This run uses the IHP SG13G2 PDK with a modified .lib file. The gates' delay, capacitance and power values were changed, so the results differ from those of the original IHP SG13G2. The other PDK files (.lef, .gds, wire RC) are unchanged.

==> config.mk <==
export PLATFORM = ihp-sg13g2
export DESIGN_NAME = alu_result_fifo
export DESIGN_NICKNAME = d
export VERILOG_FILES = /design/src/rtl/alu_result_fifo.sv
export SDC_FILE = /design/constraint.sdc
export NUM_CORES = 1
export LEC_CHECK = 0
export ABC_AREA = 1
export BUFFER_PORTS_ARGS = -buffer_cell sg13g2_buf_2
export CAP_MARGIN = 10
export CORE_MARGIN = 25
export CORE_UTILIZATION = 40
export DETAILED_ROUTE_END_ITERATION = 10
export GPL_ROUTABILITY_DRIVEN = 1
export LIB_FILES = /design/modified/sg13g2_stdcell_typ_1p20V_25C.lib
export SETUP_SLACK_MARGIN = 0.3
export SLEW_MARGIN = 10
export SYNTH_ARGS = -nofsm -noshare
export SYNTH_HDL_FRONTEND = slang
export SYNTH_SLANG_ARGS = --single-unit
==> constraint.sdc <==
create_clock -name clk -period 1.1 [get_ports clk]
set_input_delay 0.275 -clock clk [delete_from_list [all_inputs] [get_ports clk]]
set_output_delay 0.275 -clock clk [all_outputs]
set_load 0.005 [all_outputs]
==> src/rtl/alu_result_fifo.sv <==
// alu_result_fifo: first-word fall-through FIFO buffering ALU results {op, Y}
// for a valid/ready consumer. The ALU cannot be stalled, so refused writes are
// optionally counted.
// Optional feature macro: ALU_FIFO_DROP_CNT_EN enables the saturating drop_cnt
// counter. When the macro is undefined, drop_cnt is tied to zero.
module alu_result_fifo #(
  parameter int unsigned DATA_W = 8,
  parameter int unsigned OP_W   = 3,
  parameter int unsigned AW     = 2
) (
  input  logic              clk,
  input  logic              rst_n,
  input  logic              clr,
  input  logic              in_valid,
  input  logic [DATA_W-1:0] in_data,
  input  logic [OP_W-1:0]   in_op,
  output logic              in_ready,
  output logic              out_valid,
  output logic [DATA_W-1:0] out_data,
  output logic [OP_W-1:0]   out_op,
  input  logic              out_ready,
  output logic [AW:0]       count,
  output logic              full,
  output logic              empty,
  output logic [7:0]        drop_cnt
);

  localparam int unsigned DEPTH   = 1 << AW;
  localparam int unsigned PTR_W   = AW + 1;
  localparam int unsigned ENTRY_W = OP_W + DATA_W;

  logic [ENTRY_W-1:0] mem [DEPTH];
  logic [PTR_W-1:0]   wr_ptr;
  logic [PTR_W-1:0]   rd_ptr;
  logic [ENTRY_W-1:0] head;
  logic               wr_en;
  logic               rd_en;

  // Status flags come from the registered pointers only; the extra MSB tells full from empty
  assign empty     = (wr_ptr == rd_ptr);
  assign full      = (wr_ptr[AW-1:0] == rd_ptr[AW-1:0]) && (wr_ptr[AW] != rd_ptr[AW]);
  assign count     = wr_ptr - rd_ptr;
  assign in_ready  = !full;
  assign out_valid = !empty;

  // A flush suppresses both transfers; a full FIFO refuses writes even alongside a read
  assign wr_en = in_valid && !full && !clr;
  assign rd_en = out_ready && !empty && !clr;

  // Fall-through head, forced to zero while nothing is stored
  assign head     = mem[rd_ptr[AW-1:0]];
  assign out_data = empty ? '0 : head[DATA_W-1:0];
  assign out_op   = empty ? '0 : head[ENTRY_W-1:DATA_W];

  // Pointer update: reset and flush return both pointers to zero
  always_ff @(posedge clk or negedge rst_n) begin
    if (!rst_n) begin
      wr_ptr <= '0;
      rd_ptr <= '0;
    end else if (clr) begin
      wr_ptr <= '0;
      rd_ptr <= '0;
    end else begin
      if (wr_en) wr_ptr <= wr_ptr + PTR_W'(1);
      if (rd_en) rd_ptr <= rd_ptr + PTR_W'(1);
    end
  end

  // Storage array, intentionally without reset
  always_ff @(posedge clk) begin
    if (wr_en) mem[wr_ptr[AW-1:0]] <= {in_op, in_data};
  end

`ifdef ALU_FIFO_DROP_CNT_EN
  logic [7:0] drop_q;

  // Saturating count of writes refused because the FIFO was full; only rst_n clears it
  always_ff @(posedge clk or negedge rst_n) begin
    if (!rst_n) begin
      drop_q <= 8'h00;
    end else if (in_valid && full && !clr && (drop_q != 8'hFF)) begin
      drop_q <= drop_q + 8'd1;
    end
  end

  assign drop_cnt = drop_q;
`else
  assign drop_cnt = 8'h00;
`endif

endmodule

==> ihp-sg13g2_excerpts/config.mk <==
# Some lines of ihp-sg13g2/config.mk
# The design's config.mk overrides what is set with ?=.
export DONT_USE_CELLS += \
sg13g2_lgcp_1 \
sg13g2_sighold \
sg13g2_slgcp_1 \
sg13g2_dfrbp_2
export IO_PLACER_V ?= Metal2
export IO_PLACER_H ?= Metal3
export MIN_ROUTING_LAYER    ?= Metal2
export MAX_ROUTING_LAYER    ?= Metal5
==> ihp-sg13g2_excerpts/tech.lef <==
# Some lines of ihp-sg13g2/lef/sg13g2_tech.lef
LAYER Metal2
  TYPE ROUTING ;
  DIRECTION VERTICAL ;
  PITCH 0.48 ;
  WIDTH 0.20 ;
END Metal2
LAYER Metal3
  TYPE ROUTING ;
  DIRECTION HORIZONTAL ;
  PITCH 0.42 ;
  WIDTH 0.20 ;
END Metal3
LAYER Metal4
  TYPE ROUTING ;
  DIRECTION VERTICAL ;
  PITCH 0.48 ;
  WIDTH 0.20 ;
END Metal4
LAYER Metal5
  TYPE ROUTING ;
  DIRECTION HORIZONTAL ;
  PITCH 0.42 ;
  WIDTH 0.20 ;
END Metal5
# Some lines of ihp-sg13g2/lef/sg13g2_stdcell.lef
SITE CoreSite
  CLASS CORE ;
  SIZE 0.48 BY 3.78 ;
END CoreSite
==> ihp-sg13g2_excerpts/setRC.tcl <==
# Some lines of ihp-sg13g2/setRC.tcl
# Resistance in kohm and capacitance in pF, per um of wire. Final timing uses extracted values instead.
set_layer_rc -layer Metal2 -resistance 2.53519E-03 -capacitance 1.69121E-04
set_layer_rc -layer Metal3 -resistance 1.54329E-03 -capacitance 1.82832E-04
set_layer_rc -layer Metal4 -resistance 6.31424E-04 -capacitance 1.66454E-04
set_layer_rc -layer Metal5 -resistance 6.84051E-04 -capacitance 8.57431E-05
set_wire_rc -signal -resistance 2.07259E-03 -capacitance 1.73072E-04
set_wire_rc -clock -resistance 2.48603E-03 -capacitance 1.44812E-04
==> ihp-sg13g2_excerpts/modified/cells.lib <==
/* modified .lib: these are not the original PDK's values */
/* An excerpt, not the whole library; the values are the modified ones that the flow read. It holds,
   for a selection of cell families, the type with the most instances after synthesis of the first
   run. Some cells of the worst setup path after synthesis of the first run are included. Some of
   that path's arcs have their delay table, with only the index points near the path's slews and
   loads. Where several tables fit an arc's edges, the slowest sets its delay; tables that set no
   delay on this path are left out. Further tables are examples, with their first few index points
   only. Everything else is left out. */
/* /design/modified/sg13g2_stdcell_typ_1p20V_25C.lib (modified) */
library (sg13g2_stdcell_typ_1p20V_25C) {
  delay_model : table_lookup;
  capacitive_load_unit (1,pf);
  leakage_power_unit : "1pW";
  time_unit : "1ns";
  voltage_unit : "1V";
  nom_voltage : 1.2;
  power_lut_template (POWER_7x7ds1) {
    variable_1 : input_transition_time;
    variable_2 : total_output_net_capacitance;
  }
  lu_table_template (TIMING_DELAY_7x7ds1) {
    variable_1 : input_net_transition;
    variable_2 : total_output_net_capacitance;
  }
  power_lut_template (passive_POWER_7x1ds1) {
    variable_1 : input_transition_time;
  }
  cell (sg13g2_a21oi_1) {
    area : 9.072;
    cell_leakage_power : 187.742;
    pin (Y) {
      direction : "output";
      function : "!((A1*A2)+B1)";
      timing () {
        related_pin : "A1";
        timing_sense : negative_unate;
        timing_type : combinational;
        cell_rise (TIMING_DELAY_7x7ds1) {
          index_1 ("0.0186, 0.0966, 0.174");
          index_2 ("0.001, 0.0234");
          values ( \
            "0.0567613, 0.216231", \
            "0.0879038, 0.255506", \
            "0.104951, 0.288527" \
          );
        }
      }
    }
    pin (A1) {
      direction : "input";
      capacitance : 0.00259197;
      rise_capacitance : 0.00256789;
      fall_capacitance : 0.00261605;
    }
    pin (A2) {
      direction : "input";
      capacitance : 0.00262256;
      rise_capacitance : 0.00266241;
      fall_capacitance : 0.00258272;
    }
    pin (B1) {
      direction : "input";
      capacitance : 0.00247533;
      rise_capacitance : 0.00253597;
      fall_capacitance : 0.0024147;
    }
  }
  cell (sg13g2_a22oi_1) {
    area : 10.8486;
    pin (Y) {
      direction : "output";
      function : "!((A1*A2)+(B1*B2))";
      timing () {
        related_pin : "A2";
        timing_sense : negative_unate;
        timing_type : combinational;
        when : "(A1 * B1)";
        cell_fall (TIMING_DELAY_7x7ds1) {
          index_1 ("0.0186, 0.0966");
          index_2 ("0.001, 0.0234, 0.039");
          values ( \
            "0.0585426, 0.173456, 0.251143", \
            "0.095071, 0.218628, 0.296801" \
          );
        }
      }
    }
    pin (A1) {
      direction : "input";
      capacitance : 0.0026691;
      rise_capacitance : 0.00264929;
      fall_capacitance : 0.00268892;
    }
    pin (A2) {
      direction : "input";
      capacitance : 0.00266229;
      rise_capacitance : 0.00270647;
      fall_capacitance : 0.00261812;
    }
    pin (B1) {
      direction : "input";
      capacitance : 0.00261257;
      rise_capacitance : 0.00273054;
      fall_capacitance : 0.0024946;
    }
    pin (B2) {
      direction : "input";
      capacitance : 0.00259324;
      rise_capacitance : 0.00264776;
      fall_capacitance : 0.00253872;
    }
  }
  cell (sg13g2_buf_1) {
    area : 7.2576;
    cell_leakage_power : 220.634;
    pin (X) {
      direction : "output";
      function : "A";
      timing () {
        related_pin : "A";
        timing_sense : positive_unate;
        timing_type : combinational;
        cell_fall (TIMING_DELAY_7x7ds1) {
          index_1 ("0.0186, 0.0966");
          index_2 ("0.0234, 0.039");
          values ( \
            "0.0809182, 0.107081", \
            "0.106602, 0.132814" \
          );
        }
      }
      internal_power () {
        related_pin : "A";
        rise_power (POWER_7x7ds1) {
          index_1 ("0.0186, 0.0966, 0.174");
          index_2 ("0.001, 0.0234, 0.039");
          values ( \
            "0.00731446, 0.00783926, 0.00782578", \
            "0.0069671, 0.00739726, 0.00749556", \
            "0.00701573, 0.00733129, 0.00734232" \
          );
        }
      }
    }
    pin (A) {
      direction : "input";
      capacitance : 0.00192388;
      rise_capacitance : 0.00194882;
      fall_capacitance : 0.00189894;
    }
  }
  cell (sg13g2_dfrbpq_1) {
    area : 48.9888;
    cell_leakage_power : 990.401;
    pin (Q) {
      direction : "output";
      function : "IQ";
      timing () {
        related_pin : "CLK";
        timing_sense : non_unate;
        timing_type : rising_edge;
        cell_rise (TIMING_DELAY_7x7ds1) {
          index_1 ("0.0186, 0.0966");
          index_2 ("0.001, 0.0234");
          values ( \
            "0.200079, 0.283592", \
            "0.24817, 0.332419" \
          );
        }
      }
    }
    pin (CLK) {
      direction : "input";
      capacitance : 0.00229883;
      rise_capacitance : 0.00246456;
      fall_capacitance : 0.00210549;
      internal_power () {
        rise_power (passive_POWER_7x1ds1) {
          index_1 ("0.0186, 0.0966");
          values ( \
            "0.0111573, 0.0107671" \
          );
        }
      }
    }
    pin (D) {
      direction : "input";
      capacitance : 0.00117828;
      rise_capacitance : 0.00116991;
      fall_capacitance : 0.00118667;
    }
    pin (RESET_B) {
      direction : "input";
      capacitance : 0.00422193;
      rise_capacitance : 0.00423017;
      fall_capacitance : 0.00421506;
    }
    ff (IQ,IQN) {
      clear : "RESET_B'";
      clocked_on : "CLK";
      next_state : "D";
    }
  }
  cell (sg13g2_inv_1) {
    area : 5.4432;
    cell_leakage_power : 101.435;
    pin (Y) {
      direction : "output";
      function : "!(A)";
      timing () {
        related_pin : "A";
        timing_sense : negative_unate;
        timing_type : combinational;
        cell_fall (TIMING_DELAY_7x7ds1) {
          index_1 ("0.0186, 0.0966");
          index_2 ("0.001, 0.0234");
          values ( \
            "0.0222699, 0.080806", \
            "0.0444463, 0.131992" \
          );
        }
      }
    }
    pin (A) {
      direction : "input";
      capacitance : 0.00235131;
      rise_capacitance : 0.00239374;
      fall_capacitance : 0.00230888;
    }
  }
  cell (sg13g2_nand2_1) {
    area : 7.2576;
    cell_leakage_power : 97.4947;
    pin (Y) {
      direction : "output";
      function : "!(A*B)";
      timing () {
        related_pin : "A";
        timing_sense : negative_unate;
        timing_type : combinational;
        cell_rise (TIMING_DELAY_7x7ds1) {
          index_1 ("0.0186, 0.0966, 0.174");
          index_2 ("0.001, 0.0234");
          values ( \
            "0.0270344, 0.103364", \
            "0.0520097, 0.15412", \
            "0.0644734, 0.194337" \
          );
        }
      }
    }
    pin (A) {
      direction : "input";
      capacitance : 0.00219331;
      rise_capacitance : 0.00222501;
      fall_capacitance : 0.00216161;
    }
    pin (B) {
      direction : "input";
      capacitance : 0.00226337;
      rise_capacitance : 0.00235298;
      fall_capacitance : 0.00217375;
    }
  }
  cell (sg13g2_nor2_1) {
    area : 7.2576;
    cell_leakage_power : 165.847;
    pin (Y) {
      direction : "output";
      function : "!(A+B)";
      timing () {
        related_pin : "B";
        timing_sense : negative_unate;
        timing_type : combinational;
        cell_rise (TIMING_DELAY_7x7ds1) {
          index_1 ("0.0186, 0.0966");
          index_2 ("0.001, 0.0234");
          values ( \
            "0.0265828, 0.125913", \
            "0.0437387, 0.152391" \
          );
        }
      }
      internal_power () {
        related_pin : "B";
        rise_power (POWER_7x7ds1) {
          index_1 ("0.0186, 0.0966");
          index_2 ("0.001, 0.0234, 0.039");
          values ( \
            "0.00337084, 0.00400132, 0.0040051", \
            "0.00324495, 0.00361909, 0.00367269" \
          );
        }
      }
    }
    pin (A) {
      direction : "input";
      capacitance : 0.00231092;
      rise_capacitance : 0.00228926;
      fall_capacitance : 0.00233258;
    }
    pin (B) {
      direction : "input";
      capacitance : 0.00221849;
      rise_capacitance : 0.00227451;
      fall_capacitance : 0.00216246;
    }
  }
  cell (sg13g2_o21ai_1) {
    area : 9.072;
    cell_leakage_power : 121.574;
    pin (Y) {
      direction : "output";
      function : "!((A1+A2)*B1)";
      timing () {
        related_pin : "A1";
        timing_sense : negative_unate;
        timing_type : combinational;
        cell_rise (TIMING_DELAY_7x7ds1) {
          index_1 ("0.0186, 0.0966, 0.174");
          index_2 ("0.001, 0.0234, 0.039");
          values ( \
            "0.0608258, 0.203501, 0.301195", \
            "0.086767, 0.232989, 0.330942", \
            "0.103634, 0.258226, 0.356537" \
          );
        }
      }
    }
    pin (A1) {
      direction : "input";
      capacitance : 0.00367499;
      rise_capacitance : 0.00377596;
      fall_capacitance : 0.00357402;
    }
    pin (A2) {
      direction : "input";
      capacitance : 0.00364125;
      rise_capacitance : 0.00384502;
      fall_capacitance : 0.00343749;
    }
    pin (B1) {
      direction : "input";
      capacitance : 0.0034985;
      rise_capacitance : 0.00359659;
      fall_capacitance : 0.00340041;
    }
  }
  cell (sg13g2_tiehi) {
    area : 7.2576;
    cell_leakage_power : 55.7435;
    pin (L_HI) {
      direction : "output";
      function : "1";
    }
  }
  cell (sg13g2_xnor2_1) {
    area : 14.5152;
    cell_leakage_power : 272.674;
    pin (Y) {
      direction : "output";
      function : "!(A^B)";
      timing () {
        related_pin : "A";
        timing_sense : non_unate;
        timing_type : combinational;
        cell_rise (TIMING_DELAY_7x7ds1) {
          index_1 ("0.0186, 0.0966, 0.174");
          index_2 ("0.001, 0.0234");
          values ( \
            "0.0598357, 0.205057", \
            "0.0901316, 0.240441", \
            "0.108952, 0.271004" \
          );
        }
      }
    }
    pin (A) {
      direction : "input";
      capacitance : 0.00601532;
      rise_capacitance : 0.00605083;
      fall_capacitance : 0.0059798;
    }
    pin (B) {
      direction : "input";
      capacitance : 0.00544449;
      rise_capacitance : 0.00546728;
      fall_capacitance : 0.0054217;
    }
  }
}
# results with the modified .lib
== The excerpt's cells in the synthesized netlist of the first run ==
Instances and area
  nor2_1: count 146, area of all instances 1059.6 µm²
  dfrbpq_1: count 50, area of all instances 2449.4 µm²
  buf_1: count 19, area of all instances 137.9 µm²
  inv_1: count 17, area of all instances 92.5 µm²
  a21oi_1: count 12, area of all instances 108.9 µm²
  a22oi_1: count 11, area of all instances 119.3 µm²
  nand2_1: count 10, area of all instances 72.6 µm²
  o21ai_1: count 4, area of all instances 36.3 µm²
  xnor2_1: count 3, area of all instances 43.5 µm²
  tiehi: count 1, area of all instances 7.3 µm²
  other types (12): count 77, area of all instances 792.9 µm²
  all cells: count 350, area of all instances 4920.2 µm²

== Cell delays on the worst setup path before layout of the first run ==
Ideal clock, no wire load.
Launch
  path type: register to output
  launch clock arrival: 0.0000 ns
Arcs
  dfrbpq_1: pins CLK->Q, transitions rise->rise, input transition 0.0000 ns, output load 0.0161 pF, arc delay 0.2449 ns
  inv_1: pins A->Y, transitions rise->fall, input transition 0.0963 ns, output load 0.0042 pF, arc delay 0.0570 ns
  buf_1: pins A->X, transitions fall->fall, input transition 0.0384 ns, output load 0.0267 pF, arc delay 0.0929 ns
  nor2_1: pins B->Y, transitions fall->rise, input transition 0.0673 ns, output load 0.0050 pF, arc delay 0.0559 ns
  buf_2: pins A->X, transitions rise->rise, input transition 0.0510 ns, output load 0.0268 pF, arc delay 0.0836 ns
  a22oi_1: pins A2->Y, transitions rise->fall, input transition 0.0495 ns, output load 0.0026 pF, arc delay 0.0816 ns
  a21oi_1: pins A1->Y, transitions fall->rise, input transition 0.0600 ns, output load 0.0050 pF, arc delay 0.1025 ns
At the end point
  data arrival time: 0.7184 ns
  data required time: 0.8250 ns
  setup slack: 0.1066 ns

# results with the modified .lib
==> results.md, run 1 <==
- Share of the synthesized area in the top cell type: 0.498
- RSZ-0062 raised after global routing: true
- Synthesis-to-finish area growth: 51.6%
- TNS Setup: -4.19 ns
- Type of the worst setup path: reg -> out
- Tightest Pin Transition: 0.173 ns
- CTS H-tree lvls: 3
- Failing checks: setup timing
- Routed Antenna Nets: 0
- # rows: 28
- I/O Buffers: 33
- CTS clk-pin slew, worst paths: 0.04 ns
- Top_reg_cell synth: dfrbpq_1
- N_diodes: 0
- Via count: 2772
- Startpoint of the lowest-slack hold path: in_op[0]
- Worst setup EP type: output port
- Max cap viols: 0
- CTS Sinks: 50
- Cell Pwr Density: 1160 nW/um^2
- Vias in the first global route: 2747
- Cell Area, Synth: 4920 sq um
- Crit path max fanout: 5
- Hold violation count in the final report: 0
- Rel. slew slack: 0.931
- Post-synth top cells: nor2_1 (146), dfrbpq_1 (50), nor3_1 (48)
- Beginning of the critical path: rd_ptr[0]
- Nets: 533
- Total track usage: 0.0600
- Non-Filler Instances: 522
- Synth Register Bits: 50
- Initial Util: 0.421
- Leakage power: 413 nW
- Clock Skew: 0.00347 ns
- CP required: 0.82 ns
- Pre-Repair DR Iteration Count: 4
- Leading area contributor after synthesis: dfrbpq_1
- First DRT Iteration DRCs: 157
- Die Ht: 161 microns
- Routed WL per cell: 23.0 microns
- DIE WIDTH: 161 microns
- Drt via density: 5.31
- Worst path slowest cell: dfrbpq_2
- Worst skew pair latency: 0.16 ns
- Clk root buf: buf_4
- Core area: 11700 sq um
- Syn Inst Count: 350
- Slew Viols, Final: 0
- CTS tree: built
- Worst Setup Slack, final: -0.156 ns
- Ratio of cells with drive above 1 in the final layout: 0.441
- Max Clk Rate: 796 MHz
- # Taps: 0
- Largest net degree at the start of global routing: 9
- Startpoint class of the critical path: flip-flop
- Seq/Total Area, Yosys: 0.498
- Final Power: 0.00866 W
- Synth top area cells: dfrbpq_1 (50%), nor2_1 (22%), nor3_1 (8.9%), buf_1 (2.8%), a22oi_1 (2.4%)
- Minimum clock period: 1.26 ns
- Drt total wl: 12000 microns
- Setup violations, final: 68
- Count of unique library cells instantiated by Yosys: 22
- Worst vdd ir: 13500 uV
- Hpwl dp: 8500 microns
- Synth warn: 1
- Initial antenna violation count: 0
- Status: finished with violations
- TritonCTS Buffers: 9
- Hold Path Class: in -> reg
- Die area: 25900 sq um
- Dpl ws: -0.00130 ns
- DRC violations left: 0
- Inst Count DP: 458
- Top-count cell post-synth: nor2_1
- Crit share post-route: 1.14
- Clock Tree Buf Depth: 2
- Mapped Avg Cell Area: 14.1 sq um
- Max-fanout violation count: 0
- Final GP Congestion: 0.492
- Critical-path cell list: buf_8 > nor2_2 > buf_1 > buf_1 > a22oi_1 > a21oi_2 > buf_2
- CP peak stage delay: 0.26 ns
- First-pass GRT wire length: 17600 microns
- CP most frequent cell: buf_1
- Grt total ovfl: 0
- Top Ports: 42
- Worst reg2reg path startpoint: rd_ptr[0]
- WP data arrival: 0.98 ns
[worst paths after layout]
path | slack, ns | endpoint | cells past startpoint
max in group asynchronous | 0.75 | rd_ptr[0] | 1
min reg2reg | 0.33 | mem[3][0] | 2
max | -0.16 | out_data[7] | 7
min | 0.30 | mem[0][8] | 3
max reg2reg | -0.11 | rd_ptr[1] | 19
min in group asynchronous | 0.33 | wr_ptr[2] | 1
[registers in the layout, summed over array words and instances, names as in the netlist]
name / count
rd_ptr: 3
mem: 44
wr_ptr: 3
[cells in the final DEF (no fill, tap or decap), types with 2 or more instances in the layout]
cell,netlist,final
inv_1,17,17
nor2_1,146,88
inv_2,3,6
nor3_1,48,10
inv_8,0,2
tielo,1,8
dfrbpq_1,50,46
a21oi_2,0,11
xnor2_1,3,3
nand2_1,10,9
a22oi_1,11,11
nor4_2,0,3
nor2_2,6,64
tiehi,1,44
buf_4,1,11
buf_2,4,54
inv_4,3,4
nor3_2,3,41
buf_16,0,4
o21ai_1,4,4
dfrbpq_2,0,4
buf_1,19,49
buf_8,3,25
[per-layer routing]
layer	up-vias	wire, microns	share of wire	GRT usage
Metal2	1264	6550	0.55	0.154
Metal4	0	495	0.041	0.00156
Metal5	-	0	0	0
Metal3	71	4940	0.41	0.0914
Metal1	1437	-	-	-
[stage by stage]
| step | util | area (sq um) | hold slack, ns |
|---|---|---|---|
| floorplan | - | 5600 | 0.303 |
| finish | 0.638 | 7460 | 0.297 |
| global placement | 0.511 | 5970 | 0.314 |
| CTS | 0.578 | 6750 | 0.287 |
| detailed placement | 0.511 | 5970 | 0.315 |
| global route | 0.638 | 7460 | 0.282 |
[repair_timing]
item,in CTS,in global routing
gates cloned,0,0
endpoints found under the hold margin,0,0
pin swaps,12,30
hold buffers,0,0
setup buffers,35,13
setup endpoints to repair,68,68
gates resized for setup,64,101
[power breakdown]
| part | switching, W | total [W] | internal, W |
|---|---|---|---|
| registers | 0.000278 | 0.00388 | 0.00360 |
| logic | 0.00146 | 0.00398 | 0.00252 |
| clock network | 0.000387 | 0.000810 | 0.000423 |
| total | 0.00212 | 0.00866 | 0.00654 |
[critical path: cells and delay by family, from the launching register on]
kind	cells	cell delay [ns]
buffers and inverters	4	0.27
flip-flops	1	0.26
AO/OA/AOI/OAI	2	0.21
AND/OR/NAND/NOR	1	0.09
[kinds of logic after synthesis]
| group | share of synthesized area |
|---|---|
| compound gates | 0.0538 |
| other cells | 0.00295 |
| flops | 0.498 |
| xor+xnor | 0.0118 |
| simple gates | 0.351 |
| buf+inv | 0.0826 |
[final cells by class]
class                      count  area, sq um
fill                         579         4230
timing repair buffer         133         1640
sequential                    50         2460
clock inverter                 6         32.7
inverter                      23          183
tie                           52          377
multi-input combinational    248         2630
clock buffer                  10          138
Note: power is estimated with default switching activity, not from simulation.
==> inputs of run 2 (changes only) <==
--- a/config.mk
+++ b/config.mk
@@ -10,6 +10,7 @@
 export CAP_MARGIN = 10
 export CORE_MARGIN = 25
 export CORE_UTILIZATION = 40
+export CTS_BUF_LIST = sg13g2_buf_8
 export DETAILED_ROUTE_END_ITERATION = 10
 export GPL_ROUTABILITY_DRIVEN = 1
 export LIB_FILES = /design/modified/sg13g2_stdcell_typ_1p20V_25C.lib
# results with the modified .lib
==> run 2 against run 1 <==
Clock power is 52% higher; sequential power about the same; the run still ends with setup timing unresolved; highest routed layer is now Metal5; critical path type unchanged; cell count up 0.57%; largest cell class unchanged.
==> results.md, run 2 (synthesis results as in run 1) <==
- Via count: 2766
- Final instance area: 7440 sq um
- CTS tree: built
- Metal3 Use GR: 0.0916
- Routed Antenna Nets: 0
- Startpoint class of the critical path: flip-flop
- Tightest Pin Transition: 0.176 ns
- DRC violations left: 0
- Max Clk Rate: 834 MHz
- Routed WL per cell: 23.4 microns
- Setup violations, final: 54
- Pre-Repair DR Iteration Count: 4
- # Taps: 0
- Largest net degree at the start of global routing: 9
- Initial Util: 0.421
- CTS clk-pin slew, worst paths: 0.02 ns
- Gr busiest metal: Metal2
- Slew Viols, Final: 0
- Vias in the first global route: 2777
- First DRT Iteration DRCs: 177
- Drt via density: 5.27
- Leakage power: 414 nW
- Cell Pwr Density: 1210 nW/um^2
- Synthesis-to-finish area growth: 51.2%
- # rows: 28
- Worst vdd ir: 24000 uV
- Critical-path cell list: buf_2 > inv_4 > nor2_2 > buf_2 > a22oi_1 > a21oi_2 > buf_2
- Hpwl dp: 8500 microns
- Hold violation count in the final report: 0
- Status: finished with violations
- Clock Skew: 0.00339 ns
- Failing checks: setup timing
- Worst skew pair latency: 0.12 ns
- Drt total wl: 12300 microns
- DIE WIDTH: 161 microns
- Metal2 Usage GRT: 0.159
- Die Ht: 161 microns
- N_diodes: 0
- Max cap viols: 0
- CTS H-tree lvls: 3
- Worst Setup Slack, final: -0.0986 ns
- Ratio of cells with drive above 1 in the final layout: 0.415
- CTS Sinks: 50
- Nets: 536
- Core area: 11700 sq um
- Crit path max fanout: 5
- Hold Buf Count CTS: 0
- TritonCTS Buffers: 9
- Final GP Congestion: 0.492
- Commonest non-fill, non-tap cell in the layout: nor2_1
- Rel. slew slack: 0.930
- Largest register FFs: 44
- Worst path slowest cell: dfrbpq_2
- Most frequent cells in the layout: nor2_1 (98), buf_2 (61), nor2_2 (54)
- CP most frequent cell: buf_2
- Cell area after placement: 5970 sq um
- Minimum clock period: 1.20 ns
- WP data arrival: 0.92 ns
- Clock Tree Buf Depth: 2
- Dpl ws: -0.00130 ns
- Die area: 25900 sq um
- Max-fanout violation count: 0
- RSZ-0062 raised after global routing: true
- Initial antenna violation count: 0
- Type of the worst setup path: reg -> out
- First-pass GRT wire length: 17900 microns
- Worst setup EP type: output port
- Crit share post-route: 1.09
- Grt total ovfl: 0
- Top Ports: 42
- GR Util Metal4: 0
- I/O Buffers: 33
- CP peak stage delay: 0.23 ns
- CP required: 0.82 ns
- Total track usage: 0.0608
- Hold Path Class: reg -> reg
- Clk root buf: buf_8
run 2: cell types whose count changed in the layout (fill, tap and decap cells not counted), moves of 5 or more:
cell / change
buf_8: +6
a21oi_1: +5
nor2_2: -10
nor2_1: +10
a21oi_2: -5
buf_4: -8
buf_2: +7
run 2: timing repair:
| item | 4_1_cts | 5_1_grt |
|---|---|---|
| setup endpoints to repair | 68 | 68 |
| hold endpoints to repair | 0 | 0 |
| gates resized for setup | 89 | 57 |
| setup buffers | 39 | 12 |
| cloned | 0 | 0 |
| pin swaps | 19 | 15 |
run 2: worst max-delay path, delay by kind of cell (launching register included):
kind	cells	cell delay (ns)
flops	1	0.23
buf+inv	4	0.25
compound gates	2	0.21
simple gates	1	0.10
run 2: final timing paths:
check | from | to | slack (ns) | depth (start not counted)
worst max-delay path | rd_ptr[0] | out_data[1] | -0.1 | 7
worst max register to register | rd_ptr[0] | rd_ptr[1] | -0.07 | 18
min in group asynchronous | rst_n | rd_ptr[0] | 0.37 | 1
worst min-delay path | mem[2][8] | mem[2][8] | 0.32 | 2
worst min register to register | mem[2][8] | mem[2][8] | 0.32 | 2
max in group asynchronous | rst_n | rd_ptr[1] | 0.70 | 1
run 2: cell type report:
type | instances | area [sq um]
repair buffers | 136 | 1630
inverters | 23 | 174
clock buffers | 9 | 212
clock inverters | 7 | 38.1
multi-input cells | 248 | 2550
flip-flops and latches | 50 | 2460
tie cells | 52 | 377
fillers | 587 | 4240
run 2: metrics by stage:
stage	util	setup TNS [ns]	hold WS, ns	cells	total power, W
2_1_floorplan	-	0	0.303	400	0.00532
3_3_place_gp	0.511	0	0.314	458	0.00623
3_5_place_dp	0.511	-0.00130	0.315	458	0.00629
4_1_cts	0.598	-0.780	0.320	513	0.00833
5_1_grt	0.637	-5.18	0.331	525	0.00952
6_report	0.637	-1.71	0.324	525	0.00903
run 2: power by group:
group	switching, W	total (W)	internal (W)
clock network	0.000433	0.00123	0.000799
registers	0.000264	0.00387	0.00361
logic	0.00144	0.00393	0.00249
run 2: layer usage:
metal   vias to the layer above  routed length [microns]
Metal4                        4                      516
Metal3                       98                     5020
Metal5                        -                        5
Metal1                     1442                        -
Metal2                     1222                     6710
